`src/rtl/vga_plot_arbiter.sv`:
```
`default_nettype none
// ============================================================================
// Module   : vga_plot_arbiter
// Function : Burst-granting arbiter that shares the vga_adapter write port among
//            the erase, screen, draw and HUD pixel producers. Define
//            PLOT_ARB_RR_EN for round-robin arbitration (default: fixed priority).
// Revision : 1.0 - initial release
// ============================================================================
module vga_plot_arbiter #(
    parameter int XW      = 8,
    parameter int YW      = 7,
    parameter int CW      = 3,
    parameter int TIMEOUT = 1023,
    parameter int TOW     = 10
) (
    input  logic            clk,
    input  logic            resetn,
    input  logic [3:0]      req,
    input  logic [3:0]      plot_in,
    input  logic [3:0]      last_in,
    input  logic [4*XW-1:0] x_in,
    input  logic [4*YW-1:0] y_in,
    input  logic [4*CW-1:0] colour_in,
    output logic [3:0]      gnt,
    output logic [XW-1:0]   vga_x,
    output logic [YW-1:0]   vga_y,
    output logic [CW-1:0]   vga_colour,
    output logic            vga_plot,
    output logic            busy,
    output logic            timeout_err
);

    typedef enum logic [0:0] {
        IDLE = 1'b0,
        OWN  = 1'b1
    } state_t;

    localparam logic [TOW-1:0] c_TIMEOUT = TOW'(TIMEOUT);

    state_t         r_state;
    state_t         w_stateNext;
    logic [1:0]     r_owner;
    logic [1:0]     w_ownerNext;
    logic [TOW-1:0] r_idleCnt;
    logic [TOW-1:0] w_idleCntNext;
    logic [TOW-1:0] w_idleInc;
    logic [1:0]     w_base;
    logic [1:0]     w_winner;
    logic [3:0]     w_gntNext;
    logic           w_plotNext;
    logic           w_tmoNext;
    logic           w_loadPix;
    logic           w_ownPlot;
    logic           w_ownLast;
    logic           w_ownReq;
    logic           w_doneNormal;
    logic           w_timeoutHit;
    logic           w_release;

    logic [XW-1:0]  w_xArr [4];
    logic [YW-1:0]  w_yArr [4];
    logic [CW-1:0]  w_cArr [4];

    for (genvar gi = 0; gi < 4; gi++) begin : g_unpack
        assign w_xArr[gi] = x_in[XW*gi +: XW];
        assign w_yArr[gi] = y_in[YW*gi +: YW];
        assign w_cArr[gi] = colour_in[CW*gi +: CW];
    end

`ifdef PLOT_ARB_RR_EN
    logic [1:0] r_ptr;
    logic [1:0] w_ptrNext;
    assign w_base = r_ptr;
`else
    assign w_base = 2'd0;
`endif

    // Scan downward so the requester closest to the base index wins.
    always_comb begin
        w_winner = w_base;
        for (int k = 3; k >= 0; k--) begin
            if (req[w_base + 2'(k)]) begin
                w_winner = w_base + 2'(k);
            end
        end
    end

    assign w_ownPlot    = plot_in[r_owner];
    assign w_ownLast    = last_in[r_owner];
    assign w_ownReq     = req[r_owner];
    assign w_idleInc    = (r_idleCnt == c_TIMEOUT) ? r_idleCnt : r_idleCnt + TOW'(1);
    assign w_timeoutHit = !w_ownPlot && (w_idleInc == c_TIMEOUT);
    assign w_doneNormal = (w_ownPlot && w_ownLast) || !w_ownReq;
    assign w_release    = w_doneNormal || w_timeoutHit;

    always_comb begin
        w_stateNext   = r_state;
        w_gntNext     = gnt;
        w_ownerNext   = r_owner;
        w_idleCntNext = r_idleCnt;
        w_plotNext    = 1'b0;
        w_tmoNext     = 1'b0;
        w_loadPix     = 1'b0;
`ifdef PLOT_ARB_RR_EN
        w_ptrNext     = r_ptr;
`endif
        case (r_state)
            IDLE: begin
                if (|req) begin
                    w_stateNext   = OWN;
                    w_gntNext     = 4'b0001 << w_winner;
                    w_ownerNext   = w_winner;
                    w_idleCntNext = '0;
                end
            end
            OWN: begin
                w_loadPix     = 1'b1;
                w_plotNext    = w_ownPlot;
                w_idleCntNext = w_ownPlot ? '0 : w_idleInc;
                if (w_release) begin
                    // A proper finish (last pixel or request drop) outranks the timeout.
                    w_stateNext   = IDLE;
                    w_gntNext     = 4'b0000;
                    w_idleCntNext = '0;
                    w_tmoNext     = !w_doneNormal;
`ifdef PLOT_ARB_RR_EN
                    w_ptrNext     = r_owner + 2'd1;
`endif
                end
            end
            default: begin
                w_stateNext = IDLE;
            end
        endcase
    end

    always_ff @(posedge clk) begin
        if (!resetn) begin
            r_state     <= IDLE;
            r_owner     <= 2'd0;
            r_idleCnt   <= '0;
            gnt         <= 4'b0000;
            vga_x       <= '0;
            vga_y       <= '0;
            vga_colour  <= '0;
            vga_plot    <= 1'b0;
            timeout_err <= 1'b0;
`ifdef PLOT_ARB_RR_EN
            r_ptr       <= 2'd0;
`endif
        end else begin
            r_state     <= w_stateNext;
            r_owner     <= w_ownerNext;
            r_idleCnt   <= w_idleCntNext;
            gnt         <= w_gntNext;
            vga_plot    <= w_plotNext;
            timeout_err <= w_tmoNext;
`ifdef PLOT_ARB_RR_EN
            r_ptr       <= w_ptrNext;
`endif
            if (w_loadPix) begin
                vga_x      <= w_xArr[r_owner];
                vga_y      <= w_yArr[r_owner];
                vga_colour <= w_cArr[r_owner];
            end
        end
    end

    assign busy = (r_state == OWN);

endmodule
`default_nettype wire
```
`config.mk`:
```
export PLATFORM = ihp-sg13g2
export DESIGN_NAME = vga_plot_arbiter
export DESIGN_NICKNAME = d
export VERILOG_FILES = /design/src/rtl/vga_plot_arbiter.sv
export SDC_FILE = /design/constraint.sdc
export NUM_CORES = 1
export LEC_CHECK = 0
export BUFFER_PORTS_ARGS = -buffer_cell sg13g2_buf_2
export CELL_PAD_IN_SITES_DETAIL_PLACEMENT = 1
export CELL_PAD_IN_SITES_GLOBAL_PLACEMENT = 1
export CORE_AREA = 20 20 125 128
export DETAILED_ROUTE_END_ITERATION = 8
export DIE_AREA = 0 0 145 148
export PLACE_DENSITY_LB_ADDON = 0.3
export SLEW_MARGIN = 20
export SYNTH_ARGS = -nofsm -noshare
export SYNTH_HDL_FRONTEND = slang
export SYNTH_SLANG_ARGS = --single-unit
```
`constraint.sdc`:
```
create_clock -name clk -period 1.45 [get_ports clk]
set_input_delay 0.0725 -clock clk [delete_from_list [all_inputs] [get_ports clk]]
set_output_delay 0.0725 -clock clk [all_outputs]
set_load 0.02 [all_outputs]
```
# [Word-level counts from Yosys, hierarchy flattened]
# Index checks and enable logic that the tools add are counted.
[op_classes] n_bitwise=2 n_lt_le_gt_ge=2 n_addsub=1 n_mux=31 n_eq_ne=4 shift=1 n_reduce_logical=12
[op_table] op="two-way mux 10 bit" count=4
[op_table] op="equality test 10 bit (second input constant)" count=2
[op_table] op="one-hot mux 10 bit (2 select lines)" count=1
[op_table] op="binary-select mux 8 bit (select 2 bit)" count=1
[op_table] op="two-way mux 8 bit" count=2
[op_table] op="binary-select mux 7 bit (select 2 bit)" count=1
[op_table] op="two-way mux 7 bit" count=2
[op_table] op="adder 10 x 1 -> 10 bit (second input constant)" count=1
[op_table] op="two-way mux 2 bit" count=4
[op_table] op="two-way mux 4 bit" count=2
[op_table] op="one-hot mux 4 bit (2 select lines)" count=1
[op_table] op="binary-select mux 1 bit (select 2 bit)" count=3
[op_table] op="binary-select mux 3 bit (select 2 bit)" count=1
[op_table] op="two-way mux 1 bit" count=6
[op_table] op="two-way mux 3 bit" count=2
[op_table] op="AND reduction 2 bit" count=3
[op_table] op="OR reduction 4 bit" count=1
[op_table] op="left shift 1 x 2 -> 4 bit (first input constant)" count=1
[op_table] op="greater-or-equal comparator 3 bit (second input constant)" count=1
[op_table] op="zero test 1 bit" count=3
[op_table] op="< comparator 2 x 3 -> 1 bit (second input constant)" count=1
[op_table] op="inverter 2 -> 3 bit" count=1
[op_table] op="AND reduction 3 bit" count=1
[op_table] op="logical AND 1 bit" count=2
[op_table] op="other kinds (5)" count=6
[totals] elab_cells=62 in_bits=86 register_bits=37 out_inout_bits=25

# [Longest topological paths before layout]
# Gate-level depths: netlist of run 1.
[depth] depth_word=7 depth_mapped=6 mapped_depth_nobuf=5

# [Worst setup path before layout of run 1]
# OpenSTA, ideal clock, no wires.
[synth_timing] path_kind="register to register" start="register r_state (netlist: busy)" end="register r_idleCnt[1]" arrival_time_ns=0.976 path_stages_with_launch=6 n_path_buf=1 required_ns=1.311 synth_period_minus_slack_ns=1.115 setup_ns=0.139 slack_ns=0.335 cell_sequence="dfrbpq_1 -> buf_2 -> inv_1 -> nor4_2 -> a21oi_2 -> nor4_1"
[synth_between] elab_chain_cells=2 word_cells_on_any_way=3 classes_between="eq/ne: 1; mux: 1; bitwise: 1"
[synth_lines] item="start: declaration" line_no="40" text="state_t r_state;"
[synth_lines] item="start signal: assignment" line_no="152" text="r_state <= w_stateNext;"
[synth_lines] item="inverter 1 bit"
[synth_lines] item="one-hot mux 10 bit (2 select lines) / != test 2 bit (equally long branches)"
[synth_lines] item="end signal: assignment" line_no="154" text="r_idleCnt <= w_idleCntNext;"
[synth_lines] item="end: declaration" line_no="44" text="logic [TOW-1:0] r_idleCnt;"
# Parallel ways exist; a longest one is shown, timed or not.
# A chain may end at the register's enable or synchronous reset.

# [Worst setup path after layout of run 1]
[layout_timing] start="register r_owner[0]" end="register r_idleCnt[1]"
[layout_between] elab_chain_cells=7 word_cells_on_any_way=15 classes_between="mux: 9; reduce/logical: 6"
[layout_lines] item="start: declaration" line_no="42" text="logic [1:0] r_owner;"
[layout_lines] item="start signal: assignment" line_no="153" text="r_owner <= w_ownerNext;"
[layout_lines] item="binary-select mux 1 bit (select 2 bit), on equally long branches" line_no="88, 89, 90"
[layout_lines] item="two-way mux 1 bit, on equally long branches" line_no="88, 89, 90"
[layout_lines] item="logical AND 1 bit, or another cell as far along" line_no="93" text="assign w_doneNormal = (w_ownPlot && w_ownLast) || !w_ownReq;"
[layout_lines] item="logical OR 1 bit / logical AND 1 bit (equally long branches)" line_no="93, 92"
[layout_lines] item="logical OR 1 bit" line_no="94" text="assign w_release = w_doneNormal || w_timeoutHit;"
[layout_lines] item="two-way mux 10 bit (*)" line_no="120" text="if (w_release) begin"
[layout_lines] item="one-hot mux 10 bit (2 select lines) (*)" line_no="107" text="case (r_state)"
# Every way passes the cells marked *; elsewhere a longest branch is shown, timed or not. The select of a mux whose other input is x is not followed.

==> flow_summary.toml, run 1 <==
[global_route]
grt_pass1_wl_um = 16500
track_usage = 0.0708
grt_pass1_vias = 2326
antenna_found_initial = 0
grt-ovfl-total = 0
grt_max_degree = 9

[setup_path]
cpPeakStageDelay_ns = 0.31
worst_ep_arrival_time_ns = 1.39
crit_chain = "mux4_1 -> nor4_2 -> a21oi_2 -> buf_4 -> nor4_1"
crit_path_top_delay_cell = "mux4_1"
worstPathMaxFanout = 8
crit_type = "register to register"
cp-start-kind = "register"
crit_path_end_kind = "register"
worstPathRequired_ns = 1.53

[flow_run]
maxCapViolCount = 0

[power]
power.density_nw_per_um2 = 431
power_mw = 2.38
p_leak_nw = 310
power.switching_mw = 0.465
combPwrFrac = 0.184
p_int_mw = 1.92
worst_ir_drop_vdd_mv = 3.33
switching_share = 0.195
pwr-share-clk = 0.198
seqPwrFrac = 0.618

[routing]
via_per_inst = 5.36
ant_nets = 0
drc = 0
drtPass1Iterations = 4
wire_per_inst_um = 28.2
wl_metal2_um = 6540
wl_metal3_um = 4360
routed-wl-metal4_um = 124
wirelength_um = 11000
route.vias.total = 2097
drtIter0Drc = 75

[min_path]
hold_path.class = "input pin to register"

[sta]
worst_slack_ns = 0.143
tns_ns = 0
setup_viol = 0
relSlewSlack = 0.836
worst_pin_slew_ns = 0.410
final-max-slew-violation-count = 0
drv_fanout = 0
period_minus_slack_ns = 1.31
fmax_ghz = 0.765
hold_violations = 0
clock_skew_ns = 0.00618
period_share = 0.902
rsz0062_at_grt = "no"

[cells_and_area]
final_cell_mix = "buf_2, dfrbpq_1, tiehi, a21oi_1, nor2_1"
num-nets-final = 476
multi_input_comb_area_um2 = 2100
fillCellCount = 766
syn_to_final_growth_pct = 36.1
drive_above_1_share = 0.317
final_common_cell = "buf_2"
seqCellArea_um2 = 1810
diodes = 0

[synthesis]
ys_warn_count = 1
synth_area_leaders = "dfrbpq_1, mux4_1, a21oi_1"
netlist.area_leader.share = 0.447
synth_cell_types = 25
ys_seq_area_frac = 0.447
postSynthAreaPerCell_um2 = 17.9
synth_area_um2 = 4060
postSynthCellCount = 226
ys_ff_latch = 37
yosysTopAreaCell = "dfrbpq_1"

[die]
io_pins = 111
die_w_um = 145
die_area_um2 = 21500
rows = 27
core_um2 = 10700
tap_cells = 0
initial_core_util = 0.380
fp.dieH_um = 148

[clock_tree]
insertion_delay_ns = 0.22
root_buffer = "buf_4"
cts_made_buffers = 9
cts.reportedPaths.clkPinSlew_ns = 0.05
cts_tree = "built"
htree_levels = 3
cts.sinks = 37
clockBufferDepth = 2
hold_buffers = 0

[placement]
io_buffer_count = 110
place_hpwl_um = 9410
dp_slack_ns = 0.0857
place_congestion = 0.591

[status]
status = "completed"
==> metal layers <==
metal,track usage,share of wire,vias to the layer above
Metal1,-,-,1162
Metal2,0.195,0.59,925
Metal3,0.101,0.40,10
Metal4,0,0.011,0
Metal5,0,0,-
==> cell usage after synthesis <==
| library cell | number |
|---|---|
| nor3_1 | 5 |
| buf_1 | 10 |
| nor2b_1 | 23 |
| nor4_1 | 7 |
| nand2_1 | 13 |
| inv_1 | 8 |
| or4_1 | 1 |
| and3_1 | 4 |
| nor4_2 | 2 |
| nand3_1 | 4 |
| a21oi_2 | 1 |
| dfrbpq_1 | 37 |
| and2_1 | 9 |
| a221oi_1 | 2 |
| a22oi_1 | 1 |
| and4_1 | 1 |
| a21o_1 | 2 |
| nand4_1 | 2 |
| mux4_1 | 19 |
| tiehi | 1 |
| buf_2 | 2 |
| a21oi_1 | 32 |
| nor2_1 | 27 |
| buf_4 | 1 |
| o21ai_1 | 12 |
==> flip-flops by register name (all words and copies together), names as in the netlist <==
signal,count
r_idleCnt,10
vga_x,8
vga_colour,3
vga_y,7
vga_plot,1
r_owner,2
busy,1
timeout_err,1
gnt,4
==> metrics by stage <==
stage,hold slack [ns],cells,utilization,area [µm²]
after floorplan,0.178,262,-,4320
after global placement,0.280,377,0.500,5340
after detailed placement,0.284,377,0.500,5340
after CTS,0.0745,389,0.514,5490
after global routing,0.0706,391,0.517,5520
final,0.0801,391,0.517,5520
==> worst paths after layout <==
path	startpoint	end	slack, ns	cells after the start
min	req[1]	gnt[1]	0.08	3
min reg2reg	r_idleCnt[5]	r_idleCnt[5]	0.30	2
max reg2reg	r_owner[0]	r_idleCnt[1]	0.14	5
max	r_owner[0]	r_idleCnt[1]	0.14	5
==> worst max-delay path, delay by kind of cell (launching register included) <==
family / cells / cell delay (ns)
buffers and inverters: 1 / 0.11
multiplexers: 1 / 0.31
AO/OA/AOI/OAI: 1 / 0.10
flip-flops: 1 / 0.26
AND/OR/NAND/NOR: 2 / 0.37
==> power groups by stage <==
| stage | clock network [mW] | logic [mW] | registers (mW) |
|---|---|---|---|
| floorplan | 0 | 0.239 | 1.51 |
| global placement | 0 | 0.426 | 1.49 |
| detailed placement | 0 | 0.434 | 1.49 |
| CTS | 0.490 | 0.436 | 1.47 |
| global route | 0.539 | 0.475 | 1.47 |
| finish | 0.473 | 0.438 | 1.47 |
==> final cells by class <==
type | instances | area share
Clock buffer | 9 | 0.0237
Clock inverter | 3 | 0.00296
Inverter | 8 | 0.00789
Multi-Input combinational cell | 167 | 0.380
Sequential cell | 37 | 0.328
Tie cell | 37 | 0.0487
Timing Repair Buffer | 130 | 0.208
==> repair_timing <==
item / in CTS / in global routing
resized for setup: 0 / 1
setup buffers: 0 / 2
endpoints found under the setup margin: 0 / 5
endpoints found under the hold margin: 0 / 0
==> cell families (layout without fill, tap and decap cells) <==
family	Yosys count	count (layout)	synth area share
simple gates	98	98	0.218
compound gates	50	50	0.118
flops	37	37	0.447
buf+inv	21	150	0.0367
mux	19	19	0.179
other cells	1	37	0.00179
No activity file was read; power rests on OpenSTA's default activity.
==> inputs of run 2 (changes only) <==
--- a/config.mk
+++ b/config.mk
@@ -6,11 +6,12 @@
 export NUM_CORES = 1
 export LEC_CHECK = 0
 export BUFFER_PORTS_ARGS = -buffer_cell sg13g2_buf_2
-export CELL_PAD_IN_SITES_DETAIL_PLACEMENT = 1
-export CELL_PAD_IN_SITES_GLOBAL_PLACEMENT = 1
-export CORE_AREA = 20 20 125 128
+export CELL_PAD_IN_SITES_DETAIL_PLACEMENT = 0
+export CELL_PAD_IN_SITES_GLOBAL_PLACEMENT = 2
+export CORE_AREA = 20 20 136 139
+export CTS_CLUSTER_DIAMETER = 60
 export DETAILED_ROUTE_END_ITERATION = 8
-export DIE_AREA = 0 0 145 148
+export DIE_AREA = 0 0 156 159
 export PLACE_DENSITY_LB_ADDON = 0.3
 export SLEW_MARGIN = 20
 export SYNTH_ARGS = -nofsm -noshare
==> run 2 against run 1 <==
Setup slack worse by 0.034 ns; critical path depth stayed put; sequential power hardly changed; count of clock-buffer cells in the layout stayed put; critical path type unchanged; largest cell class unchanged; largest power group unchanged.
==> flow_summary.toml, run 2 (synthesis results as in run 1) <==
[die]
initial_core_util = 0.309
io_pins = 111
tap_cells = 0
die_w_um = 156
core_um2 = 13100
die_area_um2 = 24800
rows = 30
fp.dieH_um = 159

[power]
switching_share = 0.195
combPwrFrac = 0.182
power.switching_mw = 0.465
p_leak_nw = 495
p_int_mw = 1.91
worst_ir_drop_vdd_mv = 4.35
pwr-share-clk = 0.200
power.density_nw_per_um2 = 431
seqPwrFrac = 0.618

[cells_and_area]
final_cell_mix = "buf_2, dfrbpq_1, tiehi, a21oi_1, nor2_1"
fillCellCount = 850
drive_above_1_share = 0.317
diodes = 0
top_register = "r_idleCnt"
num-nets-final = 476
final_common_cell = "buf_2"
syn_to_final_growth_pct = 36.0
reg_top3 = "r_idleCnt (10), vga_x (8), vga_y (7)"
fin_cells = 391
largest_register_ffs = 10

[clock_tree]
root_buffer = "buf_4"
htree_levels = 3
hold_buffers = 0
cts_made_buffers = 9
cts.reportedPaths.clkPinSlew_ns = 0.04
clockBufferDepth = 2
cts.sinks = 37
cts_tree = "built"
insertion_delay_ns = 0.22

[routing]
wirelength_um = 10700
drtPass1Iterations = 4
wl_metal2_um = 6180
drtIter0Drc = 96
route.vias.total = 2106
drc = 0
ant_nets = 0
via_per_inst = 5.39
routed-wl-metal4_um = 82
wire_per_inst_um = 27.2
wl_metal3_um = 4400

[global_route]
track_usage = 0.0598
grt_pass1_wl_um = 16300
grt_max_degree = 9
antenna_found_initial = 0
grt-ovfl-total = 0
grt_pass1_vias = 2388

[sta]
fmax_ghz = 0.745
drv_fanout = 0
final-max-slew-violation-count = 0
rsz0062_at_grt = "no"
tns_ns = 0
setup_viol = 0
clock_skew_ns = 0.00355
worst_pin_slew_ns = 0.303
period_share = 0.925
period_minus_slack_ns = 1.34
relSlewSlack = 0.879
hold_violations = 0

[min_path]
hold_path.class = "input pin to register"
hp-start = "req[3]"

[setup_path]
worstPathMaxFanout = 6
worstSetupEndpoint = "vga_colour[0]"
r2r-end = "vga_colour[0]"
critPathMostFrequentCell = "buf_1"
r2r_cells = 5
crit_chain = "buf_1 -> buf_1 -> mux4_1 -> a21oi_1 -> nor2_1"
rr_startpoint = "r_owner[0]"
startpoint = "r_owner[0]"
worst_ep_arrival_time_ns = 1.44
cpPeakStageDelay_ns = 0.31
cp-start-kind = "register"
crit_path_end_kind = "register"
reg2reg_slack_ns = 0.11
worstPathRequired_ns = 1.55
crit_path_top_delay_cell = "buf_1"
crit_type = "register to register"

[placement]
io_buffer_count = 110
place_congestion = 0.597
dp_cells = 379
place_hpwl_um = 8890

[status]
status = "completed"

[flow_run]
maxCapViolCount = 0
run 2: how the worst min path moves through the flow:
stage | endpoint | cells after the start
2_1_floorplan | gnt[1] | 2
3_3_place_gp | r_idleCnt[5] | 2
3_5_place_dp | r_idleCnt[5] | 2
4_1_cts | gnt[3] | 3
5_1_grt | gnt[3] | 3
6_report | gnt[3] | 3
run 2: layer usage:
layer   global-route usage  share of wire  vias up
Metal5                   0              0        -
Metal1                   -              -     1160
Metal4                   0         0.0077        0
Metal2               0.154           0.58      927
Metal3              0.0915           0.41       19
run 2: critical path, delay by kind of cell, from the launching register on:
kind                   cells  cell delay (ns)
buffers and inverters      2             0.57
DFF                        1             0.23
and+or+nand+nor            1             0.04
AOI/OAI and AO/OA          1             0.08
muxes                      1             0.31
run 2: through the flow:
stage	total power, mW	area, µm²	setup WS [ns]	util	hold WS (ns)
5_1_grt	2.50	5510	0.0214	0.420	0.0723
4_1_cts	2.41	5500	0.0741	0.420	0.0607
3_3_place_gp	1.92	5360	0.125	0.408	0.290
2_1_floorplan	1.75	4320	0.335	-	0.178
6_report	2.38	5510	0.109	0.420	0.0795
3_5_place_dp	1.92	5360	0.0877	0.408	0.287
run 2: power groups by stage:
stage	Clock [mW]	Sequential [mW]	Combinational, mW
floorplan	0	1.51	0.239
global placement	0	1.49	0.432
detailed placement	0	1.49	0.435
CTS	0.506	1.47	0.437
global route	0.550	1.47	0.474
finish	0.476	1.47	0.434
run 2: area by class of cell:
class	count	area [µm²]	share of cell area
multi-input cells	167	2100	0.380
flip-flops and latches	37	1810	0.329
repair buffers	130	1140	0.208
tie cells	37	269	0.0487
clock buffers	9	131	0.0237
inverters	8	43.5	0.00790
clock inverters	3	16.3	0.00296
run 2: timing repair:
| item | 4_1_cts | 5_1_grt |
|---|---|---|
| setup buffers | 0 | 0 |
| setup endpoints to repair | 0 | 4 |
| gates resized for setup | 0 | 1 |
==> inputs of run 3 (changes only) <==
--- a/config.mk
+++ b/config.mk
@@ -8,10 +8,10 @@
 export BUFFER_PORTS_ARGS = -buffer_cell sg13g2_buf_2
 export CELL_PAD_IN_SITES_DETAIL_PLACEMENT = 0
 export CELL_PAD_IN_SITES_GLOBAL_PLACEMENT = 2
-export CORE_AREA = 20 20 136 139
+export CORE_AREA = 20 20 126 150
 export CTS_CLUSTER_DIAMETER = 60
 export DETAILED_ROUTE_END_ITERATION = 8
-export DIE_AREA = 0 0 156 159
+export DIE_AREA = 0 0 146 170
 export PLACE_DENSITY_LB_ADDON = 0.3
 export SLEW_MARGIN = 20
 export SYNTH_ARGS = -nofsm -noshare
==> run 3 against run 2 <==
Flip-flop and latch count is the same; clock power about the same; first-iteration DRC count up 24%; core utilization fell by 0.15 points; largest cell class unchanged; highest routed layer unchanged.
==> flow_summary.toml, run 3 (synthesis results as in run 1) <==
[placement]
place_hpwl_um = 8870
io_buffer_count = 110
dp_slack_ns = 0.242
dp_cells = 381
place_congestion = 0.580

[routing]
wire_per_inst_um = 26.7
drtPass1Iterations = 4
drc = 0
drtIter0Drc = 119
wirelength_um = 10500
via_per_inst = 5.23
ant_nets = 0
route.vias.total = 2054

[clock_tree]
cts.reportedPaths.clkPinSlew_ns = 0.04
cts_made_buffers = 9
htree_levels = 3
insertion_delay_ns = 0.23
cts_tree = "built"
hold_buffers = 0
clockBufferDepth = 2
root_buffer = "buf_4"
postCtsSetupRepairBufs = 0
cts_resized = 0
cts.sinks = 37

[sta]
worst_pin_slew_ns = 0.280
period_minus_slack_ns = 1.24
relSlewSlack = 0.888
hold_violations = 0
worst_slack_ns = 0.214
fmax_ghz = 0.809
final-max-slew-violation-count = 0
tns_ns = 0
setup_viol = 0
fin_hold_ws_ns = 0.0720
rsz0062_at_grt = "no"
clock_skew_ns = 0.00383
period_share = 0.852
drv_fanout = 0

[cells_and_area]
fin_cells = 393
drive_above_1_share = 0.313
reg_top3 = "r_idleCnt (10), vga_x (8), vga_y (7)"
syn_to_final_growth_pct = 36.1
diodes = 0
num-nets-final = 478
final_cell_mix = "buf_2, dfrbpq_1, tiehi, a21oi_1, nor2_1"
final_common_cell = "buf_2"
top_register = "r_idleCnt"
largest_register_ffs = 10

[global_route]
grt_pass1_wl_um = 15900
grt_max_degree = 9
antenna_found_initial = 0
grt-ovfl-total = 0
track_usage = 0.0599
grt_pass1_vias = 2319

[min_path]
hold_path.class = "input pin to register"
holdPathStages = 3

[setup_path]
crit_path_end_kind = "register"
worst_ep_arrival_time_ns = 1.34
crit_type = "register to register"
r2r_cells = 5
worstPathRequired_ns = 1.55
cp-start-kind = "register"
worstPathMaxFanout = 8

[power]
pwr-share-clk = 0.200
power_mw = 2.37
power.switching_mw = 0.460
switching_share = 0.194
worst_ir_drop_vdd_mv = 5.09
seqPwrFrac = 0.619
combPwrFrac = 0.181
p_leak_nw = 498
p_int_mw = 1.91
power.density_nw_per_um2 = 430

[die]
die_area_um2 = 24800
fp.dieH_um = 170
die_w_um = 146
core_um2 = 13200
initial_core_util = 0.308
rows = 33
tap_cells = 0
io_pins = 111

[status]
status = "completed"

[flow_run]
maxCapViolCount = 0
run 3: worst max-delay path, stage by stage, from the launching register on:
cell	delay [ns]
dfrbpq_1	0.22
nand3_1	0.22
nor2_1	0.20
nand2_1	0.17
a21oi_2	0.21
nor4_1	0.10
run 3: metal layers:
metal / GRT usage / wire length, µm
Metal5: 0 / 0
Metal4: 0 / 76
Metal3: 0.0910 / 4470
Metal2: 0.157 / 5960
run 3: power by group through the flow:
stage | clock, mW | sequential, mW | combinational (mW)
after CTS | 0.500 | 1.47 | 0.435
after global routing | 0.541 | 1.47 | 0.473
after global placement | 0 | 1.49 | 0.434
after detailed placement | 0 | 1.49 | 0.435
final | 0.474 | 1.47 | 0.431
after floorplan | 0 | 1.51 | 0.239
run 3: final cells by class:
cell class | count | area, µm²
clock inverters | 3 | 16.3
flip-flops and latches | 37 | 1810
multi-input cells | 167 | 2090
inverters | 8 | 43.5
repair buffers | 132 | 1160
clock buffers | 9 | 131
tie cells | 37 | 269
fillers | 849 | 7650
run 3: through the flow:
step	util	area [µm²]
after CTS	0.419	5520
after global routing	0.419	5520
after floorplan	-	4320
after global placement	0.408	5370
final	0.419	5520
after detailed placement	0.408	5370
run 3: path summary, 6_finish.rpt:
path | from | to | slack, ns
max reg2reg | r_idleCnt[3] | r_idleCnt[2] | 0.21
min reg2reg | r_idleCnt[5] | r_idleCnt[5] | 0.30
min | req[3] | gnt[3] | 0.07
max | r_idleCnt[3] | r_idleCnt[2] | 0.21
